The PDK used here is IHP SG13G2 with a modified .lib file: the timing, capacitance and power values were changed, while the .lef, .gds and wire RC files are unchanged. All results below are for the modified .lib, and differ from what the original PDK gives.

<file path="config.mk">
export PLATFORM = ihp-sg13g2
export DESIGN_NAME = serial_adder_ctrl_flat
export DESIGN_NICKNAME = d
export VERILOG_FILES = /design/src/rtl/serial_adder_ctrl_pkg.sv /design/src/rtl/serial_adder_ctrl_if.sv /design/src/rtl/serial_adder_ctrl_fa.sv /design/src/rtl/serial_adder_ctrl.sv /design/src/flat_wrapper.sv
export SDC_FILE = /design/constraint.sdc
export NUM_CORES = 1
export LEC_CHECK = 0
export BUFFER_PORTS_ARGS = -buffer_cell sg13g2_buf_2
export CAP_MARGIN = 20
export CORE_AREA = 24 24 110 113
export DETAILED_ROUTE_END_ITERATION = 7
export DIE_AREA = 0 0 134 137
export GPL_TIMING_DRIVEN = 0
export LIB_FILES = /design/modified/sg13g2_stdcell_typ_1p20V_25C.lib
export PLACE_DENSITY_LB_ADDON = 0.3
export SETUP_SLACK_MARGIN = 0.15
export SYNTH_ARGS = -nofsm -noshare
export SYNTH_HDL_FRONTEND = slang
export SYNTH_SLANG_ARGS = --single-unit
export TNS_END_PERCENT = 10
</file>
<file path="constraint.sdc">
create_clock -name clk -period 3.3 [get_ports clk]
set_clock_uncertainty 0.15 [all_clocks]
set_input_delay 0.66 -clock clk [delete_from_list [all_inputs] [get_ports clk]]
set_output_delay 0.66 -clock clk [all_outputs]
set_load 0.005 [all_outputs]
</file>
<file path="src/rtl/serial_adder_ctrl_pkg.sv">
// Shared definitions for the bit-serial adder/subtractor controller:
// FSM state encodings and the default operand width.
package serial_adder_ctrl_pkg;

  localparam int DEFAULT_WIDTH = 8;

  typedef enum logic [1:0] {
    S_IDLE = 2'd0,
    S_RUN  = 2'd1,
    S_DONE = 2'd2
  } state_t;

endpackage

</file>
<file path="src/rtl/serial_adder_ctrl_if.sv">
// Operation request/response bundle between the ALU front end (master)
// and the serial adder controller (slave).
interface serial_adder_ctrl_if
  import serial_adder_ctrl_pkg::*;
#(
  parameter int WIDTH = DEFAULT_WIDTH
);

  logic             start;
  logic             sub;
  logic [WIDTH-1:0] a;
  logic [WIDTH-1:0] b;
  logic             cin;
  logic             busy;
  logic             done;
  logic [WIDTH-1:0] sum;
  logic             cout;

  modport master (
    output start, sub, a, b, cin,
    input  busy, done, sum, cout
  );

  modport slave (
    input  start, sub, a, b, cin,
    output busy, done, sum, cout
  );

endinterface

</file>
<file path="src/rtl/serial_adder_ctrl_fa.sv">
// One-bit full-adder slice; the controller time-shares a single instance
// across every operand bit.
module serial_adder_ctrl_fa (
  input  logic a,
  input  logic b,
  input  logic cin,
  output logic cout,
  output logic sum
);

  assign sum  = a ^ b ^ cin;
  assign cout = (a & b) | (cin & (a ^ b));

endmodule

</file>
<file path="src/rtl/serial_adder_ctrl.sv">
// Bit-serial WIDTH-bit adder/subtractor: one full-adder slice, LSB first,
// sequenced IDLE -> RUN (WIDTH cycles) -> DONE with a start/busy/done handshake.
module serial_adder_ctrl
  import serial_adder_ctrl_pkg::*;
#(
  parameter int WIDTH = DEFAULT_WIDTH
) (
  input  logic                clk,
  input  logic                rst_n,
  serial_adder_ctrl_if.slave  bus
);

  localparam int CW = (WIDTH > 1) ? $clog2(WIDTH) : 1;
  localparam logic [CW-1:0] LAST = CW'(WIDTH - 1);

  state_t           state_reg, state_next;
  logic [CW-1:0]    cnt_reg, cnt_next;
  logic [WIDTH-1:0] a_sr_reg, a_sr_next;
  logic [WIDTH-1:0] b_sr_reg, b_sr_next;
  logic [WIDTH-1:0] sum_sr_reg, sum_sr_next;
  logic             carry_reg, carry_next;
  logic [WIDTH-1:0] sum_reg, sum_next;
  logic             cout_reg, cout_next;

  logic fa_sum;
  logic fa_cout;

  serial_adder_ctrl_fa u_fa (
    .a    (a_sr_reg[0]),
    .b    (b_sr_reg[0]),
    .cin  (carry_reg),
    .cout (fa_cout),
    .sum  (fa_sum)
  );

  always_ff @(posedge clk or negedge rst_n) begin
    if (!rst_n) begin
      state_reg  <= S_IDLE;
      cnt_reg    <= '0;
      a_sr_reg   <= '0;
      b_sr_reg   <= '0;
      sum_sr_reg <= '0;
      carry_reg  <= 1'b0;
      sum_reg    <= '0;
      cout_reg   <= 1'b0;
    end else begin
      state_reg  <= state_next;
      cnt_reg    <= cnt_next;
      a_sr_reg   <= a_sr_next;
      b_sr_reg   <= b_sr_next;
      sum_sr_reg <= sum_sr_next;
      carry_reg  <= carry_next;
      sum_reg    <= sum_next;
      cout_reg   <= cout_next;
    end
  end

  always_comb begin
    state_next  = state_reg;
    cnt_next    = cnt_reg;
    a_sr_next   = a_sr_reg;
    b_sr_next   = b_sr_reg;
    sum_sr_next = sum_sr_reg;
    carry_next  = carry_reg;
    sum_next    = sum_reg;
    cout_next   = cout_reg;

    case (state_reg)
      S_IDLE: begin
        if (bus.start) begin
          // Subtraction is a + ~b + 1, so the carry-in is forced high.
          a_sr_next  = bus.a;
          b_sr_next  = bus.sub ? ~bus.b : bus.b;
          carry_next = bus.sub | bus.cin;
          cnt_next   = '0;
          state_next = S_RUN;
        end
      end
      S_RUN: begin
        if (int'(cnt_reg) >= WIDTH) begin
          state_next = S_IDLE;
        end else begin
          sum_sr_next = {fa_sum, sum_sr_reg[WIDTH-1:1]};
          a_sr_next   = a_sr_reg >> 1;
          b_sr_next   = b_sr_reg >> 1;
          carry_next  = fa_cout;
          cnt_next    = cnt_reg + CW'(1);
          if (cnt_reg == LAST) begin
            // Results are published only here so sum/cout stay stable during RUN.
            sum_next   = {fa_sum, sum_sr_reg[WIDTH-1:1]};
            cout_next  = fa_cout;
            state_next = S_DONE;
          end
        end
      end
      S_DONE: begin
        state_next = S_IDLE;
      end
      default: begin
        state_next = S_IDLE;
      end
    endcase
  end

  assign bus.busy = (state_reg == S_RUN) || (state_reg == S_DONE);
  assign bus.done = (state_reg == S_DONE);
  assign bus.sum  = sum_reg;
  assign bus.cout = cout_reg;

endmodule

</file>
<file path="src/flat_wrapper.sv">
// flat-port wrapper written by rule: the top's interface ports become plain ports
module serial_adder_ctrl_flat import serial_adder_ctrl_pkg::*;
#(
  parameter int WIDTH = DEFAULT_WIDTH
)
  (clk, rst_n, bus_start, bus_sub, bus_a, bus_b, bus_cin, bus_busy, bus_done, bus_sum, bus_cout);
  serial_adder_ctrl_if #(.WIDTH(WIDTH)) bus_i ();
  input  logic clk;
  input  logic rst_n;
  input wire logic [$bits(bus_i.start)-1:0] bus_start;
  input wire logic [$bits(bus_i.sub)-1:0] bus_sub;
  input wire logic [$bits(bus_i.a)-1:0] bus_a;
  input wire logic [$bits(bus_i.b)-1:0] bus_b;
  input wire logic [$bits(bus_i.cin)-1:0] bus_cin;
  output wire logic [$bits(bus_i.busy)-1:0] bus_busy;
  output wire logic [$bits(bus_i.done)-1:0] bus_done;
  output wire logic [$bits(bus_i.sum)-1:0] bus_sum;
  output wire logic [$bits(bus_i.cout)-1:0] bus_cout;
  assign bus_i.start = bus_start;
  assign bus_i.sub = bus_sub;
  assign bus_i.a = bus_a;
  assign bus_i.b = bus_b;
  assign bus_i.cin = bus_cin;
  assign bus_busy = bus_i.busy;
  assign bus_done = bus_i.done;
  assign bus_sum = bus_i.sum;
  assign bus_cout = bus_i.cout;
  serial_adder_ctrl #(.WIDTH(WIDTH)) u_core (.clk(clk), .rst_n(rst_n), .bus(bus_i));
endmodule
</file>
<file path="ihp-sg13g2_excerpts/config.mk">
# From ihp-sg13g2/config.mk (excerpt)
# A value set with ?= is a default, which the design's own settings replace.
export DONT_USE_CELLS += \
sg13g2_lgcp_1 \
sg13g2_sighold \
sg13g2_slgcp_1 \
sg13g2_dfrbp_2
export CORE_MARGIN ?= 17.5
export PLACE_DENSITY ?= 0.65
export MIN_ROUTING_LAYER    ?= Metal2
export MAX_ROUTING_LAYER    ?= Metal5
</file>
<file path="ihp-sg13g2_excerpts/tech.lef">
# From ihp-sg13g2/lef/sg13g2_tech.lef (excerpt)
LAYER Metal2
  TYPE ROUTING ;
  DIRECTION VERTICAL ;
  PITCH 0.48 ;
  WIDTH 0.20 ;
END Metal2
LAYER Metal3
  TYPE ROUTING ;
  DIRECTION HORIZONTAL ;
  PITCH 0.42 ;
  WIDTH 0.20 ;
END Metal3
LAYER Metal4
  TYPE ROUTING ;
  DIRECTION VERTICAL ;
  PITCH 0.48 ;
  WIDTH 0.20 ;
END Metal4
LAYER Metal5
  TYPE ROUTING ;
  DIRECTION HORIZONTAL ;
  PITCH 0.42 ;
  WIDTH 0.20 ;
END Metal5
# From ihp-sg13g2/lef/sg13g2_stdcell.lef (excerpt)
SITE CoreSite
  CLASS CORE ;
  SIZE 0.48 BY 3.78 ;
END CoreSite
</file>
<file path="ihp-sg13g2_excerpts/setRC.tcl">
# From ihp-sg13g2/setRC.tcl (excerpt)
# Resistance in kohm and capacitance in pF, per um of wire. Final timing uses extracted values instead.
set_layer_rc -layer Metal2 -resistance 2.53519E-03 -capacitance 1.69121E-04
set_layer_rc -layer Metal3 -resistance 1.54329E-03 -capacitance 1.82832E-04
set_layer_rc -layer Metal4 -resistance 6.31424E-04 -capacitance 1.66454E-04
set_layer_rc -layer Metal5 -resistance 6.84051E-04 -capacitance 8.57431E-05
set_wire_rc -signal -resistance 2.07259E-03 -capacitance 1.73072E-04
set_wire_rc -clock -resistance 2.48603E-03 -capacitance 1.44812E-04
</file>
<file path="ihp-sg13g2_excerpts/modified/cells.lib">
/* modified .lib: these are not the original PDK's values */
/* An excerpt, not the whole library; the values are the modified ones that the flow read. Cells:
   for some kinds of gate, the type with the most total area after synthesis (run 1). Some cells of
   the worst setup path after layout (run 1) are included. Delay tables are given for some arcs of
   that path, cut to the rows and columns near its slews and loads. Further tables are examples,
   with their first few index points only. Other cells, attributes and tables are omitted. */
/* /design/modified/sg13g2_stdcell_typ_1p20V_25C.lib (modified) */
library (sg13g2_stdcell_typ_1p20V_25C) {
  delay_model : table_lookup;
  capacitive_load_unit (1,pf);
  leakage_power_unit : "1pW";
  time_unit : "1ns";
  voltage_unit : "1V";
  nom_voltage : 1.2;
  power_lut_template (POWER_7x7ds1) {
    variable_1 : input_transition_time;
    variable_2 : total_output_net_capacitance;
  }
  lu_table_template (TIMING_DELAY_7x7ds1) {
    variable_1 : input_net_transition;
    variable_2 : total_output_net_capacitance;
  }
  power_lut_template (passive_POWER_7x1ds1) {
    variable_1 : input_transition_time;
  }
  cell (sg13g2_a22oi_1) {
    area : 10.8486;
    cell_leakage_power : 173.581;
    pin (Y) {
      direction : "output";
      function : "!((A1*A2)+(B1*B2))";
      timing () {
        related_pin : "A1";
        timing_sense : negative_unate;
        timing_type : combinational;
        cell_rise (TIMING_DELAY_7x7ds1) {
          index_1 ("0.0186, 0.0966, 0.174");
          index_2 ("0.001, 0.0234, 0.039");
          values ( \
            "0.0470455, 0.161429, 0.239895", \
            "0.0713644, 0.190405, 0.269195", \
            "0.0858259, 0.214524, 0.294019" \
          );
        }
      }
      internal_power () {
        related_pin : "B2";
        rise_power (POWER_7x7ds1) {
          index_1 ("0.0186, 0.0966, 0.174");
          index_2 ("0.001, 0.0234");
          values ( \
            "0.00197188, 0.00215808", \
            "0.00177009, 0.00198577", \
            "0.00181002, 0.00197098" \
          );
        }
      }
    }
    pin (A1) {
      direction : "input";
      capacitance : 0.00288636;
    }
    pin (A2) {
      direction : "input";
      capacitance : 0.00287899;
    }
    pin (B1) {
      direction : "input";
      capacitance : 0.00282522;
    }
    pin (B2) {
      direction : "input";
      capacitance : 0.00280431;
    }
  }
  cell (sg13g2_buf_1) {
    area : 7.2576;
    pin (X) {
      direction : "output";
      function : "A";
      timing () {
        related_pin : "A";
        timing_sense : positive_unate;
        timing_type : combinational;
        cell_rise (TIMING_DELAY_7x7ds1) {
          index_1 ("0.0186, 0.0966, 0.174");
          index_2 ("0.039, 0.0648");
          values ( \
            "0.190669, 0.276983", \
            "0.23145, 0.317628", \
            "0.257212, 0.343535" \
          );
        }
      }
    }
    pin (A) {
      direction : "input";
      capacitance : 0.00323665;
    }
  }
  cell (sg13g2_buf_2) {
    area : 9.072;
    pin (X) {
      direction : "output";
      function : "A";
      timing () {
        related_pin : "A";
        timing_sense : positive_unate;
        timing_type : combinational;
        cell_fall (TIMING_DELAY_7x7ds1) {
          index_1 ("0.0186, 0.0966, 0.174");
          index_2 ("0.001, 0.0468");
          values ( \
            "0.0732572, 0.147082", \
            "0.116794, 0.192179", \
            "0.145418, 0.223088" \
          );
        }
      }
    }
    pin (A) {
      direction : "input";
      capacitance : 0.00374554;
    }
  }
  cell (sg13g2_buf_8) {
    area : 23.5872;
    cell_leakage_power : 1267.62;
    pin (X) {
      direction : "output";
      function : "A";
      timing () {
        related_pin : "A";
        timing_sense : positive_unate;
        timing_type : combinational;
        cell_rise (TIMING_DELAY_7x7ds1) {
          index_1 ("0.0186, 0.0966, 0.174");
          index_2 ("0.001, 0.1872");
          values ( \
            "0.0670445, 0.154453", \
            "0.112414, 0.201234", \
            "0.141931, 0.233107" \
          );
        }
      }
    }
    pin (A) {
      direction : "input";
      capacitance : 0.0122491;
    }
  }
  cell (sg13g2_dfrbpq_1) {
    area : 48.9888;
    cell_leakage_power : 775.984;
    pin (Q) {
      direction : "output";
      function : "IQ";
      timing () {
        related_pin : "CLK";
        timing_sense : non_unate;
        timing_type : rising_edge;
        cell_rise (TIMING_DELAY_7x7ds1) {
          index_1 ("0.0186, 0.0966");
          index_2 ("0.001, 0.0234");
          values ( \
            "0.171943, 0.243712", \
            "0.213271, 0.285672" \
          );
        }
      }
    }
    pin (CLK) {
      direction : "input";
      capacitance : 0.00299125;
      internal_power () {
        rise_power (passive_POWER_7x1ds1) {
          index_1 ("0.0186, 0.0966, 0.174");
          values ( \
            "0.00607574, 0.00586328, 0.00587779" \
          );
        }
      }
    }
    pin (D) {
      direction : "input";
      capacitance : 0.00153319;
    }
    pin (RESET_B) {
      direction : "input";
      capacitance : 0.00549359;
    }
    ff (IQ,IQN) {
      clear : "RESET_B'";
      clocked_on : "CLK";
      next_state : "D";
    }
  }
  cell (sg13g2_inv_1) {
    area : 5.4432;
    cell_leakage_power : 69.9336;
    pin (Y) {
      direction : "output";
      function : "!(A)";
      timing () {
        related_pin : "A";
        timing_sense : negative_unate;
        timing_type : combinational;
        cell_rise (TIMING_DELAY_7x7ds1) {
          index_1 ("0.0186, 0.0966, 0.174");
          index_2 ("0.001, 0.0234, 0.039");
          values ( \
            "0.0176856, 0.0730113, 0.110198", \
            "0.0342567, 0.109546, 0.148214", \
            "0.042535, 0.138486, 0.181664" \
          );
        }
      }
    }
    pin (A) {
      direction : "input";
      capacitance : 0.00375636;
    }
  }
  cell (sg13g2_mux2_1) {
    area : 18.144;
    cell_leakage_power : 504.995;
    pin (X) {
      direction : "output";
      function : "(!S*A0)+(S*A1)";
      timing () {
        related_pin : "A0";
        timing_sense : positive_unate;
        timing_type : combinational;
        cell_rise (TIMING_DELAY_7x7ds1) {
          index_1 ("0.0186, 0.0966");
          index_2 ("0.001, 0.0234, 0.039");
          values ( \
            "0.0676534, 0.128128, 0.16614", \
            "0.0980647, 0.158824, 0.196918" \
          );
        }
      }
      internal_power () {
        related_pin : "S";
        rise_power (POWER_7x7ds1) {
          index_1 ("0.0186, 0.0966, 0.174");
          index_2 ("0.001, 0.0234, 0.039");
          values ( \
            "0.00471992, 0.00491783, 0.00493213", \
            "0.00467242, 0.0048603, 0.00489067", \
            "0.0046562, 0.00480726, 0.00483929" \
          );
        }
      }
    }
    pin (A0) {
      direction : "input";
      capacitance : 0.00328105;
    }
    pin (A1) {
      direction : "input";
      capacitance : 0.00340384;
    }
    pin (S) {
      direction : "input";
      capacitance : 0.00595937;
    }
  }
  cell (sg13g2_nand2_1) {
    area : 7.2576;
    cell_leakage_power : 151.117;
    pin (Y) {
      direction : "output";
      function : "!(A*B)";
    }
    pin (A) {
      direction : "input";
      capacitance : 0.00314566;
    }
    pin (B) {
      direction : "input";
      capacitance : 0.00324615;
    }
  }
  cell (sg13g2_nand2b_1) {
    area : 9.072;
    pin (Y) {
      direction : "output";
      function : "!(!A_N*B)";
      timing () {
        related_pin : "B";
        timing_sense : negative_unate;
        timing_type : combinational;
        cell_fall (TIMING_DELAY_7x7ds1) {
          index_1 ("0.174, 0.3294");
          index_2 ("0.001, 0.0234");
          values ( \
            "0.0618492, 0.163041", \
            "0.0770861, 0.204811" \
          );
        }
      }
    }
    pin (A_N) {
      direction : "input";
      capacitance : 0.00244398;
    }
    pin (B) {
      direction : "input";
      capacitance : 0.00329765;
    }
  }
  cell (sg13g2_nand2b_2) {
    area : 14.5152;
    pin (Y) {
      direction : "output";
      function : "!(!A_N*B)";
      timing () {
        related_pin : "A_N";
        timing_sense : positive_unate;
        timing_type : combinational;
        cell_rise (TIMING_DELAY_7x7ds1) {
          index_1 ("0.0186, 0.0966, 0.174");
          index_2 ("0.001, 0.0468, 0.078");
          values ( \
            "0.0556783, 0.111709, 0.147411", \
            "0.0879975, 0.144543, 0.180263", \
            "0.109832, 0.167306, 0.202889" \
          );
        }
      }
    }
    pin (A_N) {
      direction : "input";
      capacitance : 0.00239765;
    }
    pin (B) {
      direction : "input";
      capacitance : 0.00612107;
    }
  }
  cell (sg13g2_nor2b_1) {
    area : 9.072;
    cell_leakage_power : 217.531;
    pin (Y) {
      direction : "output";
      function : "!(A+!B_N)";
      timing () {
        related_pin : "A";
        timing_sense : negative_unate;
        timing_type : combinational;
        cell_rise (TIMING_DELAY_7x7ds1) {
          index_1 ("0.0186, 0.0966");
          index_2 ("0.001, 0.0234, 0.039");
          values ( \
            "0.0332027, 0.158003, 0.242761", \
            "0.0547589, 0.191158, 0.276024" \
          );
        }
      }
    }
    pin (A) {
      direction : "input";
      capacitance : 0.00321583;
    }
    pin (B_N) {
      direction : "input";
      capacitance : 0.00249252;
    }
  }
  cell (sg13g2_o21ai_1) {
    area : 9.072;
    cell_leakage_power : 174.763;
    pin (Y) {
      direction : "output";
      function : "!((A1+A2)*B1)";
      timing () {
        related_pin : "A1";
        timing_sense : negative_unate;
        timing_type : combinational;
        cell_rise (TIMING_DELAY_7x7ds1) {
          index_1 ("0.0186, 0.0966");
          index_2 ("0.001, 0.0234");
          values ( \
            "0.0641678, 0.214682", \
            "0.0915344, 0.245791" \
          );
        }
      }
    }
    pin (A1) {
      direction : "input";
      capacitance : 0.00482132;
    }
    pin (A2) {
      direction : "input";
      capacitance : 0.00477706;
    }
    pin (B1) {
      direction : "input";
      capacitance : 0.00458977;
    }
  }
  cell (sg13g2_xor2_1) {
    area : 14.5152;
    cell_leakage_power : 199.602;
    pin (X) {
      direction : "output";
      function : "(A^B)";
      timing () {
        related_pin : "A";
        timing_sense : non_unate;
        timing_type : combinational;
        cell_rise (TIMING_DELAY_7x7ds1) {
          index_1 ("0.0186, 0.0966");
          index_2 ("0.001, 0.0234, 0.039");
          values ( \
            "0.0505045, 0.163974, 0.241688", \
            "0.0751121, 0.19244, 0.270407" \
          );
        }
      }
    }
    pin (A) {
      direction : "input";
      capacitance : 0.00764121;
    }
    pin (B) {
      direction : "input";
      capacitance : 0.00683036;
    }
  }
}
</file>
# results with the modified .lib
The excerpt's cells in the synthesized netlist (run 1)
{"cell_type": "dfrbpq_1", "count": 38, "area_um2": 1861.6}
{"cell_type": "mux2_1", "count": 31, "area_um2": 562.5}
{"cell_type": "a22oi_1", "count": 11, "area_um2": 119.3}
{"cell_type": "xor2_1", "count": 8, "area_um2": 116.1}
{"cell_type": "o21ai_1", "count": 10, "area_um2": 90.7}
{"cell_type": "buf_8", "count": 3, "area_um2": 70.8}
{"cell_type": "nand2_1", "count": 8, "area_um2": 58.1}
{"cell_type": "nor2b_1", "count": 5, "area_um2": 45.4}
{"cell_type": "inv_1", "count": 7, "area_um2": 38.1}
{"cell_type": "buf_2", "count": 4, "area_um2": 36.3}
{"cell_type": "nand2b_1", "count": 2, "area_um2": 18.1}
{"cell_type": "nand2b_2", "count": 1, "area_um2": 14.5}
{"cell_type": "buf_1", "count": 1, "area_um2": 7.3}
{"cell_type": "other types (7)", "count": 13, "area_um2": 143.3}
{"cell_type": "total", "count": 142, "area_um2": 3182.0}

Worst setup path after layout (run 1), arc by arc
Extracted parasitics: loads include the wires, and delays are computed at the effective capacitance, not at the whole load.
{"block": "layout_path_start", "path_kind": "register -> output", "launch_clk_at_ns": 0.3021}
{"cell_type": "dfrbpq_1", "pins": "CLK to Q", "edges": "rise to rise", "input_wire_delay_ns": 0.0000, "in_slew_ns": 0.0527, "load_cap_pF": 0.0152, "cell_delay_ns": 0.2354}
{"cell_type": "nand2b_2", "pins": "A_N to Y", "edges": "rise to rise", "input_wire_delay_ns": 0.0002, "in_slew_ns": 0.0768, "load_cap_pF": 0.0136, "cell_delay_ns": 0.0952}
{"cell_type": "buf_8", "pins": "A to X", "edges": "rise to rise", "input_wire_delay_ns": 0.0001, "in_slew_ns": 0.0429, "load_cap_pF": 0.0574, "cell_delay_ns": 0.1074}
{"cell_type": "buf_8", "pins": "A to X", "edges": "rise to rise", "input_wire_delay_ns": 0.0006, "in_slew_ns": 0.0492, "load_cap_pF": 0.0195, "cell_delay_ns": 0.0936}
{"cell_type": "buf_1", "pins": "A to X", "edges": "rise to rise", "input_wire_delay_ns": 0.0000, "in_slew_ns": 0.0292, "load_cap_pF": 0.0588, "cell_delay_ns": 0.2621}
{"cell_type": "nand2b_1", "pins": "B to Y", "edges": "rise to fall", "input_wire_delay_ns": 0.0007, "in_slew_ns": 0.2923, "load_cap_pF": 0.0043, "cell_delay_ns": 0.0912}
{"cell_type": "buf_2", "pins": "A to X", "edges": "fall to fall", "input_wire_delay_ns": 0.0000, "in_slew_ns": 0.0568, "load_cap_pF": 0.0077, "cell_delay_ns": 0.1054}
{"block": "layout_capture", "arrival_ns": 1.2943, "required_time_ns": 2.4900, "slack_ns": 1.1957}

# results with the modified .lib
==> results of run 1 <==
-- cell families (layout without fill, tap and decap cells) --
kind of cell / count (synthesis) / after routing / share of synthesized area, %
AOI/OAI and AO/OA: 24 / 24 / 7.86
buffers and inverters: 15 / 68 / 4.79
muxes: 31 / 31 / 17.7
and+or+nand+nor: 24 / 24 / 6.61
xor gates and xnor gates: 10 / 10 / 4.56
DFF: 38 / 38 / 58.5
-- routing by layer --
| layer | up-vias | global-route usage (%) | wire length [um] |
|---|---|---|---|
| Metal5 | - | 0 | 0 |
| Metal4 | 0 | 0 | 26 |
| Metal3 | 8 | 6.92 | 2500 |
| Metal2 | 510 | 10.7 | 2850 |
| Metal1 | 634 | - | - |
-- metrics by stage --
stage / std cells / hold WS [ns] / setup WS, ns / instance area, um2 / power, mW
final: 195 / 0.162 / 1.20 / 3690 / 1.18
after CTS: 195 / 0.165 / 1.15 / 3690 / 1.20
after floorplan: 142 / 0.130 / 1.84 / 3180 / 0.829
after global routing: 195 / 0.185 / 1.06 / 3690 / 1.28
after detailed placement: 184 / 0.149 / 1.42 / 3540 / 0.977
after global placement: 172 / 0.140 / 1.62 / 3450 / 0.946
-- cells in the mapped netlist, types with 2 or more instances --
cell type	n
mux2_1	31
xnor2_1	2
inv_1	7
nor2b_1	5
nand2_1	8
nor2_1	5
buf_2	4
buf_8	3
a22oi_1	11
o21ai_1	10
xor2_1	8
dfrbpq_1	38
nand2b_1	2
a21o_1	2
-- power groups by stage --
stage / clock [mW] / combinational [mW] / sequential [mW]
global placement: 0 / 0.359 / 0.586
finish: 0.217 / 0.375 / 0.586
CTS: 0.225 / 0.384 / 0.591
floorplan: 0 / 0.261 / 0.568
detailed placement: 0 / 0.383 / 0.595
global route: 0.245 / 0.423 / 0.609
-- path summary, 6_finish.rpt --
check	start	to	slack, ns	cells past startpoint
max in group asynchronous	rst_n	u_core.a_sr_reg[2]	1.84	3
hold reg to reg	u_core.b_sr_reg[2]	u_core.b_sr_reg[2]	0.16	2
setup reg to reg	u_core.state_reg[0]	u_core.bus.sum[7]	1.83	6
setup / recovery	u_core.state_reg[1]	bus_busy	1.20	6
min in group asynchronous	rst_n	u_core.cnt_reg[2]	0.41	1
hold / removal	u_core.b_sr_reg[2]	u_core.b_sr_reg[2]	0.16	2
-- cell type report --
cell class / instances / area (um2) / area share, %
buffer: 8 / 114 / 3.10
sequential: 38 / 1860 / 50.5
timing repair buffer: 42 / 359 / 9.74
multi-input combinational: 89 / 1170 / 31.7
clock buffer: 11 / 145 / 3.94
inverter: 7 / 38.1 / 1.03
-- worst max-delay path: cells and delay by family, from the launching register on --
| family | cells | cell delay [ns] |
|---|---|---|
| DFF | 1 | 0.24 |
| and+or+nand+nor | 2 | 0.19 |
| buffers and inverters | 4 | 0.57 |
==> qor_table.md, run 1 <==
| Step | Result | Reported |
| --- | --- | --- |
| power and ir drop | Pwr/cell area | 320 nW/um2 |
| power and ir drop | Cell-internal power | 785 uW |
| placed design | Gpl congestion | 0.493 |
| timing | Slew Limit Headroom | 86.4% |
| yosys | Netlist area before placement | 3180 um2 |
| cells and area | Commonest non-fill, non-tap cells in the layout | dfrbpq_1, buf_2, mux2_1 |
| global routing | Pin count of the biggest net entering global routing | 9 |
| worst setup path | Classification of the worst setup path | register to output pin |
| cts | CTS clk-pin slew, worst paths | 0.05 ns |
| routing | Initial DRT Pass Iterations | 3 |
| yosys | Post-Syn Area per Cell | 22.4 um2 |
| cts | Post-CTS Setup Repair Bufs | 0 |
| cells and area | Area Growth Syn to Fin | 15.8% |
| yosys | Most used DFF post-synth | dfrbpq_1 |
| cts | Quantity of gates resized following cts | 0 |
| cells and area | Proportion of layout cells with a drive suffix above 1 | 24.6% |
| worst setup path | Crit Path Max Fanout | 8 |
| timing | F_max | 475 MHz |
| routing | Antenna violation net count after detailed routing | 0 |
| power and ir drop | Maximum vdd ir drop | 4040 uV |
| cts | CTS H-Tree Depth | 3 |
| floorplan | Width of the die | 134 um |
| worst setup path | Cell with the most instances on the worst path | buf_8 |
| worst setup path | Critical path data required time | 2.49 ns |
| yosys | Number of distinct library cells after synthesis | 20 |
| timing | Setup repair after global routing missed its margin | false |
| cts | Clock root buffer | buf_4 |
| floorplan | I/O pin count | 32 |
| routing | Via Count | 1152 |
| cts | Number of buffers created by CTS | 9 |
| floorplan | Placeable core region | 7150 um2 |
| placed design | Detailed-placement wirelength estimate | 4110 um |
| floorplan | Die Outline Area | 18400 um2 |
| run status | Outcome | finished, final reports clean |
| global routing | Vias in the first global route | 1318 |
| timing | Fraction of the cycle the final worst path needs | 63.8% |
| cells and area | Core Util, Final | 51.6% |
| cells and area | FILL cells | 386 |
| timing | Number of max-fanout violations in the final report | 0 |
| power and ir drop | Leakage power figure | 301 nW |
| worst hold path | Worst hold-check path type | register to register |
| cts | CTS tree | built |
| routing | Post-route DRC violation count | 0 |
| cells and area | Final nets | 216 |
| power and ir drop | Switching part of the total power | 33.4% |
| yosys | Synth Register Bits | 38 |
| power and ir drop | Net switching power | 394 uW |
| yosys | Post-synthesis cell count | 142 |
| power and ir drop | Relative contribution of the clock network to total power | 18.4% |
| floorplan | Die span in y | 137 um |
| cells and area | Inserted Diodes | 0 |
| cells and area | Most common cell after layout, fill and taps aside | dfrbpq_1 |
| floorplan | Starting Density | 44.5% |
| yosys | Synth top area share | 58.5% |
| yosys | Seq/Total Area, Yosys | 58.5% |
| yosys | Largest cells by area after synthesis | dfrbpq_1, mux2_1, a22oi_1, xor2_1, o21ai_1 |
| routing | Iter 0 DRT Violations | 78 |
| placed design | Number of port buffers | 30 |
| routing | Vias per inst | 5.91 |
| global routing | Remaining Overflow, GRT | 0 |
| power and ir drop | Power share of the sequential group | 49.7% |
| run | Max-cap violations | 0 |
| power and ir drop | Share of power burned in combinational logic | 31.8% |
| worst setup path | Slowest stage cell on the critical path | buf_1 |
| cts | Total of hold buffers inserted after clock tree synthesis | 0 |
| global routing | Total routing resource utilization after global routing | 4.31% |
| floorplan | Rows | 22 |
| cts | Clock sink count | 38 |
| yosys | Synthesized net count | 163 |
| timing | Number of failing hold endpoints at the final stage | 0 |
| global routing | Wire length of the first global-routing pass | 8640 um |
| yosys | Synthesis Warnings | 1 |
| worst setup path | Data arrival at the endpoint of the critical path | 1.29 ns |
| floorplan | Count of inserted tapcells | 0 |
| timing | Time the final worst path needs with I/O delays and setup | 2.10 ns |
| cts | Maximum root-to-sink buffer count | 2 |
| timing | Measured slew at the worst slew-check pin | 0.342 ns |
| timing | Setup violators final | 0 |
| routing | Routed WL per cell | 27.6 um |
| yosys | Post-synthesis cell type with the largest combined area | dfrbpq_1 |
| worst setup path | CP Launch Type | register |
| worst setup path | Maximum cell stage delay along the critical path | 0.26 ns |
| timing | Setup TNS after final layout | 0 ns |
| routing | Wirelength, routed | 5380 um |
| cts | Clock network latency to the later pin of the worst-skew pair | 0.30 ns |
| worst setup path | Nature of the critical path endpoint | output pin |
| worst setup path | List of cells traversed by the critical path | nand2b_2, buf_8, buf_8, buf_1, nand2b_1, buf_2 |
| timing | Pins Over Slew Limit | 0 |
| global routing | Number of antenna violations at the first check in global routing | 0 |
(Power assumes the default switching activity.)
==> run 2: changes to the inputs <==
- clock period: 3.3 -> 1.9 ns (I/O delays scaled with it)
# results with the modified .lib
==> run 2 against run 1 <==
Net effect: combinational power grew 76%; global-route usage is the same; routed wire length shrank 0.67%; sequential share of layout area shrank 0.15 points; die area is the same; utilization grew 0.25 points; sequential power grew 74%; critical path depth is the same; register-to-register slack lost 1.4 ns; critical endpoint unchanged.
==> qor_table.md, run 2 (synthesis results as in run 1) <==
| Step | Result | Reported | Change |
| --- | --- | --- | --- |
| run status | Outcome | finished, final reports clean |  |
| floorplan | I/O pin count | 32 | unchanged |
| global routing | Total routing resource utilization after global routing | 4.31% | unchanged |
| worst setup path | Cell with the most instances on the worst path | buf_8 |  |
| cts | Post-CTS Setup Repair Bufs | 0 | unchanged |
| cells and area | Most common cell after layout, fill and taps aside | dfrbpq_1 |  |
| timing | Setup slack of the critical path after layout | 0.256 ns | -0.940 ns |
| floorplan | Die Outline Area | 18400 um2 | unchanged |
| routing | Routed WL per cell | 27.4 um | -0.67% |
| placed design | Worst-case setup slack after placement | 0.302 ns | -1.12 ns |
| timing | Number of max-fanout violations in the final report | 0 | unchanged |
| timing | Time the final worst path needs with I/O delays and setup | 1.64 ns |  |
| routing | Vias per inst | 5.91 | about the same |
| placed design | Gpl congestion | 0.493 | unchanged |
| worst setup path | Family with the most delay on the worst path | buffers and inverters |  |
| worst setup path | CP Launch Type | register |  |
| timing | Setup TNS after final layout | 0 ns | unchanged |
| timing | Measured slew at the worst slew-check pin | 0.339 ns | -0.00216 ns |
| timing | Fraction of the cycle the final worst path needs | 86.5% |  |
| cts | Clock sink count | 38 | unchanged |
| cts | Maximum root-to-sink buffer count | 2 | unchanged |
| timing | Number of failing hold endpoints at the final stage | 0 | unchanged |
| global routing | Pin count of the biggest net entering global routing | 9 | unchanged |
| routing | Initial DRT Pass Iterations | 4 | +1 |
| worst setup path | Number of buffers and inverters on the critical path | 4 | unchanged |
| timing | Pins Over Slew Limit | 0 | unchanged |
| worst setup path | Nature of the critical path endpoint | output pin |  |
| run | Max-cap violations | 0 | unchanged |
| cts | Clock network latency to the later pin of the worst-skew pair | 0.30 ns | about the same |
| cts | CTS H-Tree Depth | 3 | unchanged |
| worst setup path | Critical path data required time | 1.37 ns | -1.12 ns |
| global routing | Wire length of the first global-routing pass | 8630 um | about the same |
| cells and area | Inserted Diodes | 0 | unchanged |
| cts | Number of buffers created by CTS | 9 | unchanged |
| placed design | Detailed-placement wirelength estimate | 4110 um | unchanged |
| floorplan | Die span in y | 137 um | unchanged |
| routing | Via Count | 1153 | +0.087% |
| global routing | Remaining Overflow, GRT | 0 | unchanged |
| cells and area | Proportion of layout cells with a drive suffix above 1 | 26.7% | +2.1 points |
| worst setup path | Data arrival at the endpoint of the critical path | 1.11 ns | -0.18 ns |
| power and ir drop | Maximum vdd ir drop | 6880 uV | +71% |
| worst setup path | Slowest stage cell on the critical path | dfrbpq_2 |  |
| routing | Antenna violation net count after detailed routing | 0 | unchanged |
| routing | Iter 0 DRT Violations | 94 | +21% |
| cells and area | Final instance area | 3710 um2 | +0.49% |
| floorplan | Rows | 22 | unchanged |
| placed design | Number of port buffers | 30 | unchanged |
| cts | CTS clk-pin slew, worst paths | 0.05 ns | about the same |
| cts | Clock root buffer | buf_4 |  |
| worst setup path | Classification of the worst setup path | register to output pin |  |
| timing | Slew Limit Headroom | 86.5% | about the same |
| global routing | Number of antenna violations at the first check in global routing | 0 | unchanged |
| floorplan | Starting Density | 44.5% | unchanged |
| floorplan | Count of inserted tapcells | 0 | unchanged |
| floorplan | Width of the die | 134 um | unchanged |
| worst setup path | List of cells traversed by the critical path | nand2b_2, buf_8, buf_8, buf_4, nand2b_1, buf_2 |  |
| timing | Setup violators final | 0 | unchanged |
| cells and area | Area Growth Syn to Fin | 16.4% |  |
| worst setup path | Maximum cell stage delay along the critical path | 0.23 ns | -0.03 ns |
| worst hold path | Worst hold-check path type | primary input to register |  |
| cts | CTS tree | built |  |
| cells and area | Final nets | 216 | unchanged |
| routing | Post-route DRC violation count | 0 | unchanged |
| power and ir drop | Leakage power figure | 301 nW | about the same |
| placed design | Placed cell areas | 3540 um2 | unchanged |
| cells and area | Commonest non-fill, non-tap cells in the layout | dfrbpq_1, buf_2, mux2_1 |  |
| worst setup path | Crit Path Max Fanout | 8 | unchanged |
| floorplan | Placeable core region | 7150 um2 | unchanged |
| power and ir drop | Pwr/cell area | 555 nW/um2 | +73% |
| timing | F_max | 608 MHz |  |
| global routing | Vias in the first global route | 1322 | +0.30% |
| timing | Setup repair after global routing missed its margin | false |  |
| routing | Wirelength, routed | 5340 um | -0.67% |
run 2: changes by cell type in the layout (fill, tap and decap cells not counted):
cell,previous run,this run
buf_4,9,11
dfrbpq_1,38,36
dfrbpq_2,0,2
buf_1,15,13
run 2: timing repair:
item                       CTS  global route
setup endpoints to repair    1             1
gates resized for setup      3             3
hold buffers                 0             0
run 2: cell type report:
type                    count  area, um2
multi-input cells          89       1170
fillers                   383       3440
plain buffers               8        114
clock buffers              11        145
inverters                   7       38.1
flip-flops and latches     38       1870
repair buffers             42        374
run 2: report_power, final:
| part | internal (mW) | switching (mW) |
|---|---|---|
| Clock | 0.177 | 0.199 |
| Sequential | 0.862 | 0.156 |
| Combinational | 0.335 | 0.326 |
| Total | 1.37 | 0.681 |
run 2: worst register-to-register path, delay by kind of cell, from the launching register on:
| kind | cells | stage delay [ns] |
|---|---|---|
| buf+inv | 3 | 0.52 |
| flops | 1 | 0.22 |
| simple gates | 2 | 0.22 |
| mux | 1 | 0.20 |
run 2: final timing paths:
kind	start	slack (ns)	cells after the start	end
worst max-delay path	u_core.state_reg[1]	0.26	6	bus_busy
worst min-delay path	bus_a[7]	0.11	3	u_core.a_sr_reg[7]
worst max register to register	u_core.state_reg[1]	0.48	6	u_core.bus.sum[7]
worst min register to register	u_core.b_sr_reg[2]	0.16	2	u_core.b_sr_reg[2]
max in group asynchronous	rst_n	0.71	3	u_core.a_sr_reg[2]
min in group asynchronous	rst_n	0.14	1	u_core.cnt_reg[2]
run 2: metal layers:
metal	share of wire (%)	vias to the layer above	global-route usage (%)	routed length (um)
Metal4	0.86	0	0	46
Metal2	53	505	10.7	2830
Metal3	46	12	6.94	2470
Metal1	-	636	-	-
Metal5	0	-	0	0
run 2: metrics by stage:
stage | std cells | util, % | power [mW] | hold slack [ns]
finish | 195 | 51.9 | 2.06 | 0.110
global route | 195 | 51.9 | 2.23 | 0.0905
CTS | 195 | 51.7 | 2.09 | 0.0988
detailed placement | 184 | 49.6 | 1.70 | 0.149
global placement | 172 | 48.3 | 1.64 | 0.140
floorplan | 142 | - | 1.44 | 0.130
==> run 3: changes to the inputs <==
- PLACE_DENSITY: not set -> 0.72
- PLACE_DENSITY_LB_ADDON: 0.3 -> not set
# results with the modified .lib
==> run 3 against run 2 <==
Net effect: global-route usage is 0.071 points lower; via count is 3.5% higher; highest routed layer unchanged; sequential power hardly changed; cell count is 0.51% higher; worst setup slack worse by 0.023 ns; largest power group unchanged.
==> qor_table.md, run 3 (synthesis results as in run 1) <==
| Step | Result | Reported | Change |
| --- | --- | --- | --- |
| worst setup path | Crit Path Max Fanout | 8 | unchanged |
| timing | Fraction of the cycle the final worst path needs | 87.8% | +1.2 points |
| worst hold path | Number of instances on the worst hold path | 3 | unchanged |
| placed design | Detailed-placement wirelength estimate | 4190 um | +1.9% |
| routing | Routed Metal4 length | 49 um | +6.5% |
| cells and area | Most common cell after layout, fill and taps aside | dfrbpq_1 |  |
| floorplan | Die span in y | 137 um | unchanged |
| cells and area | Inserted Diodes | 0 | unchanged |
| worst setup path | Reg2reg path depth | 6 | unchanged |
| routing | Topmost layer with routed signal wires | Metal4 |  |
| timing | Setup TNS after final layout | 0 ns | unchanged |
| cts | Post-CTS Setup Repair Bufs | 0 | unchanged |
| timing | Time the final worst path needs with I/O delays and setup | 1.67 ns | +0.0235 ns |
| floorplan | Die Outline Area | 18400 um2 | unchanged |
| placed design | Number of port buffers | 30 | unchanged |
| cts | CTS tree | built |  |
| worst setup path | Launch point of the worst reg-to-reg path | u_core.state_reg[1] |  |
| routing | Via Count | 1193 | +3.5% |
| global routing | Remaining Overflow, GRT | 0 | unchanged |
| floorplan | Count of inserted tapcells | 0 | unchanged |
| worst setup path | Crit. path cell count | 5 | -1 |
| global routing | Total routing resource utilization after global routing | 4.24% | -0.071 points |
| cells and area | Area Growth Syn to Fin | 16.5% | about the same |
| worst setup path | List of cells traversed by the critical path | buf_1, buf_2, nor2_1, nand2b_1, buf_2 |  |
| timing | Setup repair after global routing missed its margin | false |  |
| power and ir drop | Pwr/cell area | 555 nW/um2 | about the same |
| worst setup path | CP Launch Type | register |  |
| floorplan | Placeable core region | 7150 um2 | unchanged |
| placed design | Gpl congestion | 0.489 | -0.73% |
| worst hold path | End point of the most critical hold path | u_core.a_sr_reg[7] |  |
| cts | Number of buffers created by CTS | 9 | unchanged |
| timing | Measured slew at the worst slew-check pin | 0.359 ns | +0.0191 ns |
| routing | Iter 0 DRT Violations | 117 | +24% |
| global routing | Wire length of the first global-routing pass | 8580 um | -0.66% |
| timing | Slew Limit Headroom | 85.7% | -0.76 points |
| cts | CTS clk-pin slew, worst paths | 0.05 ns | about the same |
| floorplan | Width of the die | 134 um | unchanged |
| routing | Wirelength, routed | 5410 um | +1.2% |
| worst setup path | Slowest stage cell on the critical path | dfrbpq_2 |  |
| cts | CTS H-Tree Depth | 3 | unchanged |
| timing | Setup slack of the critical path after layout | 0.232 ns | -0.0235 ns |
| floorplan | Rows | 22 | unchanged |
| worst setup path | Critical path data required time | 1.37 ns | about the same |
| worst hold path | Hold path startpoint | bus_a[7] |  |
| timing | Number of max-fanout violations in the final report | 0 | unchanged |
| cts | Clock network latency to the later pin of the worst-skew pair | 0.30 ns | about the same |
| cts | Total of hold buffers inserted after clock tree synthesis | 0 | unchanged |
| global routing | Vias in the first global route | 1308 | -1.1% |
| worst setup path | Worst reg2reg endpoint | u_core.bus.sum[6] |  |
| routing | Post-route DRC violation count | 0 | unchanged |
| floorplan | Starting Density | 44.5% | unchanged |
| timing | Pins Over Slew Limit | 0 | unchanged |
| routing | Antenna violation net count after detailed routing | 0 | unchanged |
| cells and area | Commonest non-fill, non-tap cells in the layout | dfrbpq_1, buf_2, mux2_1 |  |
| worst setup path | R2r setup slk | 0.46 ns | -0.02 ns |
| routing | Vias per inst | 6.09 | +2.9% |
| run status | Outcome | finished, final reports clean |  |
| worst setup path | Number of buffers and inverters on the critical path | 3 | -1 |
| routing | Metal3 wire length | 2500 um | +1.3% |
| timing | F_max | 600 MHz | -1.4% |
| worst setup path | Classification of the worst setup path | register to output pin |  |
| cells and area | Final nets | 217 | +0.46% |
| routing | Initial DRT Pass Iterations | 4 | unchanged |
| worst setup path | Family with the most delay on the worst path | buffers and inverters |  |
| placed design | Worst-case setup slack after placement | 0.305 ns | +0.00388 ns |
| run | Max-cap violations | 0 | unchanged |
| cts | Clock sink count | 38 | unchanged |
| worst setup path | Data arrival at the endpoint of the critical path | 1.14 ns | +0.03 ns |
| worst setup path | Maximum cell stage delay along the critical path | 0.26 ns | +0.03 ns |
| floorplan | I/O pin count | 32 | unchanged |
| cts | Maximum root-to-sink buffer count | 2 | unchanged |
| power and ir drop | Leakage power figure | 298 nW | -1.1% |
| global routing | Number of antenna violations at the first check in global routing | 0 | unchanged |
| timing | Number of failing hold endpoints at the final stage | 0 | unchanged |
| worst hold path | Worst hold-check path type | primary input to register |  |
| timing | Setup violators final | 0 | unchanged |
| routing | Routed WL per cell | 27.6 um | +0.68% |
| worst setup path | Nature of the critical path endpoint | output pin |  |
| power and ir drop | Pwr Total | 2.06 mW | about the same |
| worst setup path | Cell with the most instances on the worst path | buf_2 |  |
| global routing | Pin count of the biggest net entering global routing | 9 | unchanged |
| power and ir drop | Maximum vdd ir drop | 3000 uV | -56% |
| cts | Clock root buffer | buf_4 |  |
| routing | Wl on Metal2 | 2850 um | +0.99% |
| cells and area | Proportion of layout cells with a drive suffix above 1 | 26.5% | -0.14 points |
run 3: cell count changes in the layout (fill, tap and decap cells not counted):
cell	before	now
buf_1	13	14
buf_2	34	35
buf_4	11	10
run 3: how the worst max path moves through the flow:
stage                   startpoint            endpoint
4_1_cts        u_core.state_reg[1]            bus_busy
3_3_place_gp                 rst_n   u_core.bus.sum[5]
5_1_grt        u_core.state_reg[0]            bus_busy
3_5_place_dp             bus_start  u_core.a_sr_reg[2]
6_report       u_core.state_reg[0]            bus_busy
2_1_floorplan            bus_start  u_core.a_sr_reg[0]
run 3: layout make-up:
class,instances,area [um2]
clock buffer,11,145
timing repair buffer,43,376
multi-input combinational,89,1170
fill,396,3440
buffer,8,114
sequential,38,1870
inverter,7,38.1
run 3: report_power, final:
group | internal, mW | total [mW] | switching, mW
Clock | 0.177 | 0.371 | 0.194
Sequential | 0.863 | 1.02 | 0.159
Combinational | 0.333 | 0.665 | 0.332
Total | 1.37 | 2.06 | 0.685
run 3: per-layer routing:
layer   vias up  track usage (%)
Metal3       19             6.90
Metal2      536             10.4
Metal5        -                0
Metal4        0                0
Metal1      638                -
run 3: per-stage QoR:
stage,hold WS (ns),instance area (um2),cells,utilization (%)
2_1_floorplan,0.130,3180,142,-
3_3_place_gp,0.140,3450,172,48.3
3_5_place_dp,0.148,3550,185,49.7
4_1_cts,0.105,3710,196,51.9
5_1_grt,0.0989,3710,196,51.9
6_report,0.116,3710,196,51.9
run 3: what timing repair did:
action | CTS | global route
endpoints found under the setup margin | 1 | 1
gates cloned | 0 | 0
gates resized for setup | 4 | 1
run 3: worst reg2reg max path: stages, from the launching register on:
cell      delay, ns
dfrbpq_2       0.22
nand2b_2       0.10
buf_8          0.12
nor3_2         0.12
buf_8          0.13
buf_1          0.28
mux2_1         0.20
